**src/rtl/divider_pipe_sched_if.sv**
```systemverilog
// Request/result handshake bundle for the two requesters of divider_pipe_sched.
// DIVIDER_DBZ_FLAG_EN adds the per-requester divide-by-zero result flags.
interface divider_pipe_sched_if;
  logic        req0_valid;
  logic        req0_ready;
  logic [7:0]  req0_dividend;
  logic [19:0] req0_divisor;
  logic        req1_valid;
  logic        req1_ready;
  logic [7:0]  req1_dividend;
  logic [19:0] req1_divisor;

  logic        res0_valid;
  logic        res0_ready;
  logic [7:0]  res0_quotient;
  logic [19:0] res0_remainder;
  logic        res1_valid;
  logic        res1_ready;
  logic [7:0]  res1_quotient;
  logic [19:0] res1_remainder;
`ifdef DIVIDER_DBZ_FLAG_EN
  logic        res0_dbz;
  logic        res1_dbz;
`endif

  modport master (
    output req0_valid, req0_dividend, req0_divisor,
    output req1_valid, req1_dividend, req1_divisor,
    output res0_ready, res1_ready,
    input  req0_ready, req1_ready,
    input  res0_valid, res0_quotient, res0_remainder,
    input  res1_valid, res1_quotient, res1_remainder
`ifdef DIVIDER_DBZ_FLAG_EN
    , input res0_dbz, res1_dbz
`endif
  );

  modport slave (
    input  req0_valid, req0_dividend, req0_divisor,
    input  req1_valid, req1_dividend, req1_divisor,
    input  res0_ready, res1_ready,
    output req0_ready, req1_ready,
    output res0_valid, res0_quotient, res0_remainder,
    output res1_valid, res1_quotient, res1_remainder
`ifdef DIVIDER_DBZ_FLAG_EN
    , output res0_dbz, res1_dbz
`endif
  );
endinterface

```
**src/rtl/divider_pipe_sched.sv**
```systemverilog
// Two-requester scheduler for an untagged PIPE_DEPTH-stage divider with per-requester result FIFOs.
// Optional macro DIVIDER_DBZ_FLAG_EN: flags zero-divisor results (quotient FF, remainder = dividend).
module divider_pipe_sched #(
  parameter int PIPE_DEPTH = 8,
  parameter int FIFO_DEPTH = 4
) (
  input  logic                clock,
  input  logic                reset,
  divider_pipe_sched_if.slave bus,
  output logic                pipe_start,
  output logic [27:0]         pipe_divided,
  output logic [19:0]         pipe_divisor,
  input  logic                pipe_start_out,
  input  logic [27:0]         pipe_result,
  input  logic [7:0]          pipe_q,
  output logic                err
);
  localparam int CW = $clog2(FIFO_DEPTH + 1);
  localparam int PW = (FIFO_DEPTH > 1) ? $clog2(FIFO_DEPTH) : 1;
  localparam logic [CW-1:0] CREDITS  = CW'(FIFO_DEPTH);
  localparam logic [PW-1:0] LAST_PTR = PW'(FIFO_DEPTH - 1);

  typedef struct packed {
    logic       valid;
    logic       owner;
`ifdef DIVIDER_DBZ_FLAG_EN
    logic       dbz;
    logic [7:0] dividend;
`endif
  } tag_t;

  typedef struct packed {
    logic [7:0]  quotient;
    logic [19:0] remainder;
`ifdef DIVIDER_DBZ_FLAG_EN
    logic        dbz;
`endif
  } entry_t;

  function automatic logic [PW-1:0] next_ptr(input logic [PW-1:0] p);
    return (p == LAST_PTR) ? '0 : p + PW'(1);
  endfunction

  logic [1:0]  w_req_valid, w_res_ready, w_res_valid;
  logic [1:0]  w_elig, w_ready, w_acc, w_pop, w_push;
  logic [7:0]  w_dividend [2];
  logic [19:0] w_divisor [2];
  logic        w_issue, w_owner, w_mismatch, w_capture, w_unused_bits;
  tag_t        w_tag_in, w_tail;
  entry_t      w_entry;
  entry_t      w_head [2];

  logic          r_rr;
  logic          r_pipe_start;
  logic [27:0]   r_pipe_divided;
  logic [19:0]   r_pipe_divisor;
  logic          r_err;
  logic [CW-1:0] r_cnt [2];
  logic [CW-1:0] r_occ [2];
  logic [PW-1:0] r_wp [2];
  logic [PW-1:0] r_rp [2];
  tag_t          r_tag [PIPE_DEPTH+1];
  entry_t        r_mem [2][FIFO_DEPTH];

  assign w_req_valid   = {bus.req1_valid, bus.req0_valid};
  assign w_res_ready   = {bus.res1_ready, bus.res0_ready};
  assign w_dividend[0] = bus.req0_dividend;
  assign w_dividend[1] = bus.req1_dividend;
  assign w_divisor[0]  = bus.req0_divisor;
  assign w_divisor[1]  = bus.req1_divisor;

  // cnt counts in-flight plus queued results, so a grant can never overflow its FIFO.
  assign w_elig     = {r_cnt[1] < CREDITS, r_cnt[0] < CREDITS};
  assign w_ready[0] = w_elig[0] && (!r_rr || !(w_req_valid[1] && w_elig[1]));
  assign w_ready[1] = w_elig[1] && ( r_rr || !(w_req_valid[0] && w_elig[0]));
  assign w_acc      = w_req_valid & w_ready;
  assign w_issue    = |w_acc;
  assign w_owner    = w_acc[1];

  // NOTE: sequential state uses non-blocking assignments so every register samples pre-edge values.
  always_ff @(posedge clock) begin
    if (reset) begin
      r_pipe_start   <= 1'b0;
      r_pipe_divided <= '0;
      r_pipe_divisor <= '0;
      r_rr           <= 1'b0;
      r_err          <= 1'b0;
    end else begin
      r_pipe_start   <= w_issue;
      r_pipe_divided <= w_issue ? {20'd0, w_dividend[w_owner]} : '0;
      r_pipe_divisor <= w_issue ? ~w_divisor[w_owner] : '0;
      if (w_issue) r_rr <= ~w_owner;
      r_err          <= r_err | w_mismatch;
    end
  end

  // NOTE: every always_comb output gets a default first so no path leaves it holding a value (latch).
  always_comb begin
    w_tag_in       = '0;
    w_tag_in.valid = w_issue;
    w_tag_in.owner = w_owner;
`ifdef DIVIDER_DBZ_FLAG_EN
    if (w_issue && (w_divisor[w_owner] == 20'd0)) begin
      w_tag_in.dbz      = 1'b1;
      w_tag_in.dividend = w_dividend[w_owner];
    end
`endif
  end

  // Entry 0 lines up with pipe_start; entry PIPE_DEPTH lines up with pipe_start_out.
  always_ff @(posedge clock) begin
    if (reset) begin
      for (int i = 0; i <= PIPE_DEPTH; i++) r_tag[i] <= '0;
    end else begin
      r_tag[0] <= w_tag_in;
      for (int i = 1; i <= PIPE_DEPTH; i++) r_tag[i] <= r_tag[i-1];
    end
  end

  assign w_tail        = r_tag[PIPE_DEPTH];
  assign w_mismatch    = pipe_start_out != w_tail.valid;
  assign w_capture     = pipe_start_out && w_tail.valid;
  assign w_push        = {w_capture && w_tail.owner, w_capture && !w_tail.owner};
  assign w_unused_bits = ^pipe_result[7:0];

  always_comb begin
    w_entry           = '0;
    w_entry.quotient  = pipe_q;
    w_entry.remainder = pipe_result[27:8];
`ifdef DIVIDER_DBZ_FLAG_EN
    if (w_tail.dbz) begin
      w_entry.quotient  = 8'hFF;
      w_entry.remainder = {12'd0, w_tail.dividend};
      w_entry.dbz       = 1'b1;
    end
`endif
  end

  always_comb begin
    for (int i = 0; i < 2; i++) w_res_valid[i] = r_occ[i] != '0;
  end
  assign w_pop = w_res_valid & w_res_ready;

  always_ff @(posedge clock) begin
    if (reset) begin
      for (int i = 0; i < 2; i++) begin
        r_cnt[i] <= '0;
        r_occ[i] <= '0;
        r_wp[i]  <= '0;
        r_rp[i]  <= '0;
      end
    end else begin
      for (int i = 0; i < 2; i++) begin
        case ({w_acc[i], w_pop[i]})
          2'b10:   r_cnt[i] <= r_cnt[i] + CW'(1);
          2'b01:   r_cnt[i] <= r_cnt[i] - CW'(1);
          default: r_cnt[i] <= r_cnt[i];
        endcase
        case ({w_push[i], w_pop[i]})
          2'b10:   r_occ[i] <= r_occ[i] + CW'(1);
          2'b01:   r_occ[i] <= r_occ[i] - CW'(1);
          default: r_occ[i] <= r_occ[i];
        endcase
        if (w_push[i]) r_wp[i] <= next_ptr(r_wp[i]);
        if (w_pop[i])  r_rp[i] <= next_ptr(r_rp[i]);
      end
    end
  end

  // NOTE: FIFO storage has no reset; the head is masked by valid, so only pointers and counts need one.
  always_ff @(posedge clock) begin
    for (int i = 0; i < 2; i++) begin
      if (w_push[i]) r_mem[i][r_wp[i]] <= w_entry;
    end
  end

  always_comb begin
    for (int i = 0; i < 2; i++) w_head[i] = w_res_valid[i] ? r_mem[i][r_rp[i]] : '0;
  end

  assign bus.req0_ready     = w_ready[0];
  assign bus.req1_ready     = w_ready[1];
  assign bus.res0_valid     = w_res_valid[0];
  assign bus.res1_valid     = w_res_valid[1];
  assign bus.res0_quotient  = w_head[0].quotient;
  assign bus.res1_quotient  = w_head[1].quotient;
  assign bus.res0_remainder = w_head[0].remainder;
  assign bus.res1_remainder = w_head[1].remainder;
`ifdef DIVIDER_DBZ_FLAG_EN
  assign bus.res0_dbz       = w_head[0].dbz;
  assign bus.res1_dbz       = w_head[1].dbz;
`endif

  assign pipe_start   = r_pipe_start;
  assign pipe_divided = r_pipe_divided;
  assign pipe_divisor = r_pipe_divisor;
  assign err          = r_err;
endmodule

```
**src/flat_wrapper.sv**
```systemverilog
// flat-port wrapper written by rule: the top's interface ports become plain ports
module divider_pipe_sched_flat 
#(
  parameter int PIPE_DEPTH = 8,
  parameter int FIFO_DEPTH = 4
)
  (clock, reset, pipe_start, pipe_divided, pipe_divisor, pipe_start_out, pipe_result, pipe_q, err, bus_req0_valid, bus_req0_dividend, bus_req0_divisor, bus_req1_valid, bus_req1_dividend, bus_req1_divisor, bus_res0_ready, bus_res1_ready, bus_req0_ready, bus_req1_ready, bus_res0_valid, bus_res0_quotient, bus_res0_remainder, bus_res1_valid, bus_res1_quotient, bus_res1_remainder);
  divider_pipe_sched_if bus_i ();
  input  logic clock;
  input  logic reset;
  output logic pipe_start;
  output logic [27:0] pipe_divided;
  output logic [19:0] pipe_divisor;
  input  logic pipe_start_out;
  input  logic [27:0] pipe_result;
  input  logic [7:0] pipe_q;
  output logic err;
  input wire logic [$bits(bus_i.req0_valid)-1:0] bus_req0_valid;
  input wire logic [$bits(bus_i.req0_dividend)-1:0] bus_req0_dividend;
  input wire logic [$bits(bus_i.req0_divisor)-1:0] bus_req0_divisor;
  input wire logic [$bits(bus_i.req1_valid)-1:0] bus_req1_valid;
  input wire logic [$bits(bus_i.req1_dividend)-1:0] bus_req1_dividend;
  input wire logic [$bits(bus_i.req1_divisor)-1:0] bus_req1_divisor;
  input wire logic [$bits(bus_i.res0_ready)-1:0] bus_res0_ready;
  input wire logic [$bits(bus_i.res1_ready)-1:0] bus_res1_ready;
  output wire logic [$bits(bus_i.req0_ready)-1:0] bus_req0_ready;
  output wire logic [$bits(bus_i.req1_ready)-1:0] bus_req1_ready;
  output wire logic [$bits(bus_i.res0_valid)-1:0] bus_res0_valid;
  output wire logic [$bits(bus_i.res0_quotient)-1:0] bus_res0_quotient;
  output wire logic [$bits(bus_i.res0_remainder)-1:0] bus_res0_remainder;
  output wire logic [$bits(bus_i.res1_valid)-1:0] bus_res1_valid;
  output wire logic [$bits(bus_i.res1_quotient)-1:0] bus_res1_quotient;
  output wire logic [$bits(bus_i.res1_remainder)-1:0] bus_res1_remainder;
  assign bus_i.req0_valid = bus_req0_valid;
  assign bus_i.req0_dividend = bus_req0_dividend;
  assign bus_i.req0_divisor = bus_req0_divisor;
  assign bus_i.req1_valid = bus_req1_valid;
  assign bus_i.req1_dividend = bus_req1_dividend;
  assign bus_i.req1_divisor = bus_req1_divisor;
  assign bus_i.res0_ready = bus_res0_ready;
  assign bus_i.res1_ready = bus_res1_ready;
  assign bus_req0_ready = bus_i.req0_ready;
  assign bus_req1_ready = bus_i.req1_ready;
  assign bus_res0_valid = bus_i.res0_valid;
  assign bus_res0_quotient = bus_i.res0_quotient;
  assign bus_res0_remainder = bus_i.res0_remainder;
  assign bus_res1_valid = bus_i.res1_valid;
  assign bus_res1_quotient = bus_i.res1_quotient;
  assign bus_res1_remainder = bus_i.res1_remainder;
  divider_pipe_sched #(.PIPE_DEPTH(PIPE_DEPTH), .FIFO_DEPTH(FIFO_DEPTH)) u_core (.clock(clock), .reset(reset), .bus(bus_i), .pipe_start(pipe_start), .pipe_divided(pipe_divided), .pipe_divisor(pipe_divisor), .pipe_start_out(pipe_start_out), .pipe_result(pipe_result), .pipe_q(pipe_q), .err(err));
endmodule
```
**config.mk**
```make
export PLATFORM = asap7
export DESIGN_NAME = divider_pipe_sched_flat
export DESIGN_NICKNAME = d
export VERILOG_FILES = /design/src/rtl/divider_pipe_sched_if.sv /design/src/rtl/divider_pipe_sched.sv /design/src/flat_wrapper.sv
export SDC_FILE = /design/constraint.sdc
export NUM_CORES = 1
export LEC_CHECK = 0
export ABC_AREA = 1
export BUFFER_PORTS_ARGS = -buffer_cell BUFx2_ASAP7_75t_R
export CAP_MARGIN = 40
export CORE_ASPECT_RATIO = 1.25
export CORE_MARGIN = 1.2
export CORE_UTILIZATION = 58
export CORNER = TC
export DETAILED_ROUTE_END_ITERATION = 10
export GPL_TIMING_DRIVEN = 0
export PLACE_DENSITY = 0.91
export SYNTH_ARGS = -nofsm -noshare
export SYNTH_HDL_FRONTEND = slang
export SYNTH_SLANG_ARGS = --single-unit
```
**constraint.sdc**
```tcl
# times in ps, capacitances in fF
create_clock -name clock -period 420 [get_ports clock]
set_input_delay 84 -clock clock [delete_from_list [all_inputs] [get_ports clock]]
set_output_delay 84 -clock clock [all_outputs]
set_load 10 [all_outputs]
```
==> results by group <==
Setup path
  – Slowest CP cell: DFFHQNx1
  – Crit-path max FO: 10
  – Setup crit start kind: register
  – CP endpoint kind: output pin
  – Worst EP arrival: 326 ps
  – Most common cell on crit path: BUFx3
  – Worst Setup Path Type: reg -> out
  – CP peak stage delay: 68 ps
  – CP delay by family, top: buffers and inverters
  – Critical path data required time: 336 ps
  – Crit path buf inv count: 3
  – Critical path cell sequence: BUFx3 -> NOR2x2 -> BUFx4f -> AO22x1 -> OA21x2 -> BUFx3

Finish
  – Most frequent cells in the layout: 291 x AO21x1, 291 x DFFHQNx1, 259 x NOR2x1
  – Area occupied by multi-input gates: 86.6 um2
  – FILL cells: 1,452
  – Share of cells above drive strength 1: 0.294
  – Register Area: 85.2 um2
  – Final Util: 0.685
  – Design area: 220 um2
  – Area growth, synth to finish: 16.0%
  – ANT cells: 0
  – # nets final: 1,817

Yosys
  – Synthesized area: 190 um2
  – #FFs+latches synth: 292
  – Cell taking the most area after synthesis: DFFHQNx1
  – Seq/Total Area, Yosys: 0.449
  – Largest cells by area after synthesis: DFFHQNx1 45%, AO21x1 13%, NOR2x1 12%
  – Mapped Cells: 1,456
  – Syn_area_per_cell: 0.130 um2
  – Top-area cell type share of the netlist area: 0.449
  – Synthesis Warnings: 2
  – Unique masters post-synth: 33

STA
  – Worst-Margin Slew: 88.6 ps
  – Clock skew: 7.43 ps
  – Final worst path period need: 410 ps
  – Final hold vios: 0
  – Period utilisation layout: 0.976
  – Max Slew Vio Count: 0
  – Worst rel slew slack: 0.723
  – Final setup vio count: 0
  – Fmax: 2440 MHz

Global route
  – Vias in the first global route: 12,700
  – Total congestion overflow: 0
  – Total Routing Usage GR: 0.116
  – First-pass GRT wire length: 6390 um
  – Largest net degree at the start of global routing: 13

Routing
  – Drt drc: 0
  – Routed wire length: 4170 um
  – Vias per cell: 7.06
  – Number of DRC markers in iteration 0: 277
  – DR pass1 iterations: 4
  – Wire per inst: 2.21 um
  – Routed Antenna Nets: 0
  – Vias: 13,300

Pwr
  – Leakage Power: 202 nW
  – Sw power: 1.39 mW
  – Pwr dens: 14,800 nW/um2
  – Pint: 1.87 mW
  – Combinational group share of total power: 0.512
  – Maximum VDD drop: 9.03 mV
  – Seq pwr share: 0.295
  – Clock power frac: 0.193
  – Switching Fraction: 0.427

Floorplanning
  – Die Area: 420 um2
  – Core area: 322 um2
  – Number of cell rows: 74
  – Ports: 209
  – Die H: 22.6 um
  – Initial Util: 0.590
  – Die W: 18.6 um

Place
  – Placer Congestion: 0.591
  – DP Wirelength: 2950 um
  – I/O Buffers: 180
  – Placed Area: 208 um2

Worst hold path
  – Worst Hold Class: in -> reg

Outcome
  – Status: completed

Flow run
  – Max-cap check violation count: 0

Clock network
  – CTS H-tree lvls: 2
  – CTS Sinks: 292
  – Max Root-Sink Buffers: 3
  – Clk slew on worst S/H paths: 16 ps
  – CTS tree: done
  – CTS Root Cell: BUFx4
  – TritonCTS buffer count: 34
  – Clock latency on the worst-skew pair: 95 ps
[layout make-up]
cell class | instances | share of cell area
buffer | 114 | 0.0520
clock buffer | 56 | 0.0358
clock inverter | 2 | 0.000662
inverter | 170 | 0.0344
multi-input combinational | 879 | 0.393
sequential | 292 | 0.387
tap | 148 | 0.0196
tie | 20 | 0.00397
timing repair buffer | 206 | 0.0734
[stage by stage]
step | power (mW) | TNS, ps | instances | setup slack [ps] | hold WS (ps)
2_1_floorplan | 2.26 | 0 | 1475 | 82.2 | 45.1
3_3_place_gp | 2.54 | 0 | 1803 | 62.5 | 45.6
3_5_place_dp | 2.55 | 0 | 1803 | 59.9 | 46.0
4_1_cts | 3.22 | 0 | 1869 | 0.0901 | 0.218
5_1_grt | 3.34 | -1.27 | 1887 | -0.498 | 0.423
6_report | 3.26 | 0 | 1887 | 10.1 | 4.95
[kinds of logic after synthesis]
group	count (synthesis)	synth area share
buffers and inverters	284	0.0956
DFF	292	0.449
xor gates and xnor gates	10	0.00845
and+or+nand+nor	352	0.166
AOI/OAI and AO/OA	516	0.280
adders and majority gates	1	0.00108
other	1	0.000230
[metal layers]
metal,share of wire,global-route usage,wire length (um),vias up
M1,-,-,-,5231
M4,0.12,0.0376,496,163
M6,0,0,0,0
M3,0.52,0.254,2160,852
M5,0.038,0.0283,160,0
M7,0,0,0,-
M2,0.32,0.242,1350,7080
[final timing paths]
check                                          from                endpoint  slack [ps]  cells after the start
worst max register to register   u_core.r_occ[0][0]      u_core.r_cnt[0][2]          97                     10
worst min register to register   u_core.r_tag[0][5]      u_core.r_tag[0][7]          43                      1
worst max-delay path              u_core.r_rp[0][1]   bus_res0_remainder[7]          10                      6
worst min-delay path            bus_req1_divisor[5]  u_core.pipe_divisor[5]           5                      2
[power groups by stage]
stage | Clock, mW | Sequential [mW] | Combinational [mW]
floorplan | 0 | 0.986 | 1.27
global placement | 0 | 0.989 | 1.55
detailed placement | 0 | 0.991 | 1.56
CTS | 0.628 | 0.961 | 1.63
global route | 0.654 | 0.965 | 1.72
finish | 0.630 | 0.962 | 1.67
[flip-flops by register name, summed over array words and instances, names as in the netlist]
| signal | count |
|---|---|
| u_core.r_mem | 224 |
| u_core.pipe_divisor | 20 |
| u_core.r_tag | 18 |
| u_core.pipe_divided | 8 |
| u_core.r_cnt | 6 |
| u_core.r_occ | 6 |
| u_core.r_rp | 4 |
| u_core.r_wp | 4 |
| u_core.err | 1 |
| u_core.r_rr | 1 |
[timing repair]
item / 4_1_cts / 5_1_grt
pin swaps: 0 / 2
hold endpoints to repair: 0 / 14
setup buffers: 8 / 4
setup endpoints to repair: 49 / 47
hold buffers: 0 / 14
resized for setup: 55 / 44
[cells in the mapped netlist (all sizes together)]
master / number
TIELO: 1
AOI22: 1
OAI21: 13
NOR2: 266
AOI221: 2
INV: 170
OAI22: 4
XOR2: 5
OA21: 64
AND3: 21
AND2: 34
AOI211: 20
AO21: 292
BUF: 114
FA: 1
OR3: 3
NOR3: 1
AOI21: 62
XNOR2: 5
AO22: 56
DFFHQN: 292
NAND2: 27
OA211: 2
No activity file was read; power rests on OpenSTA's default activity.
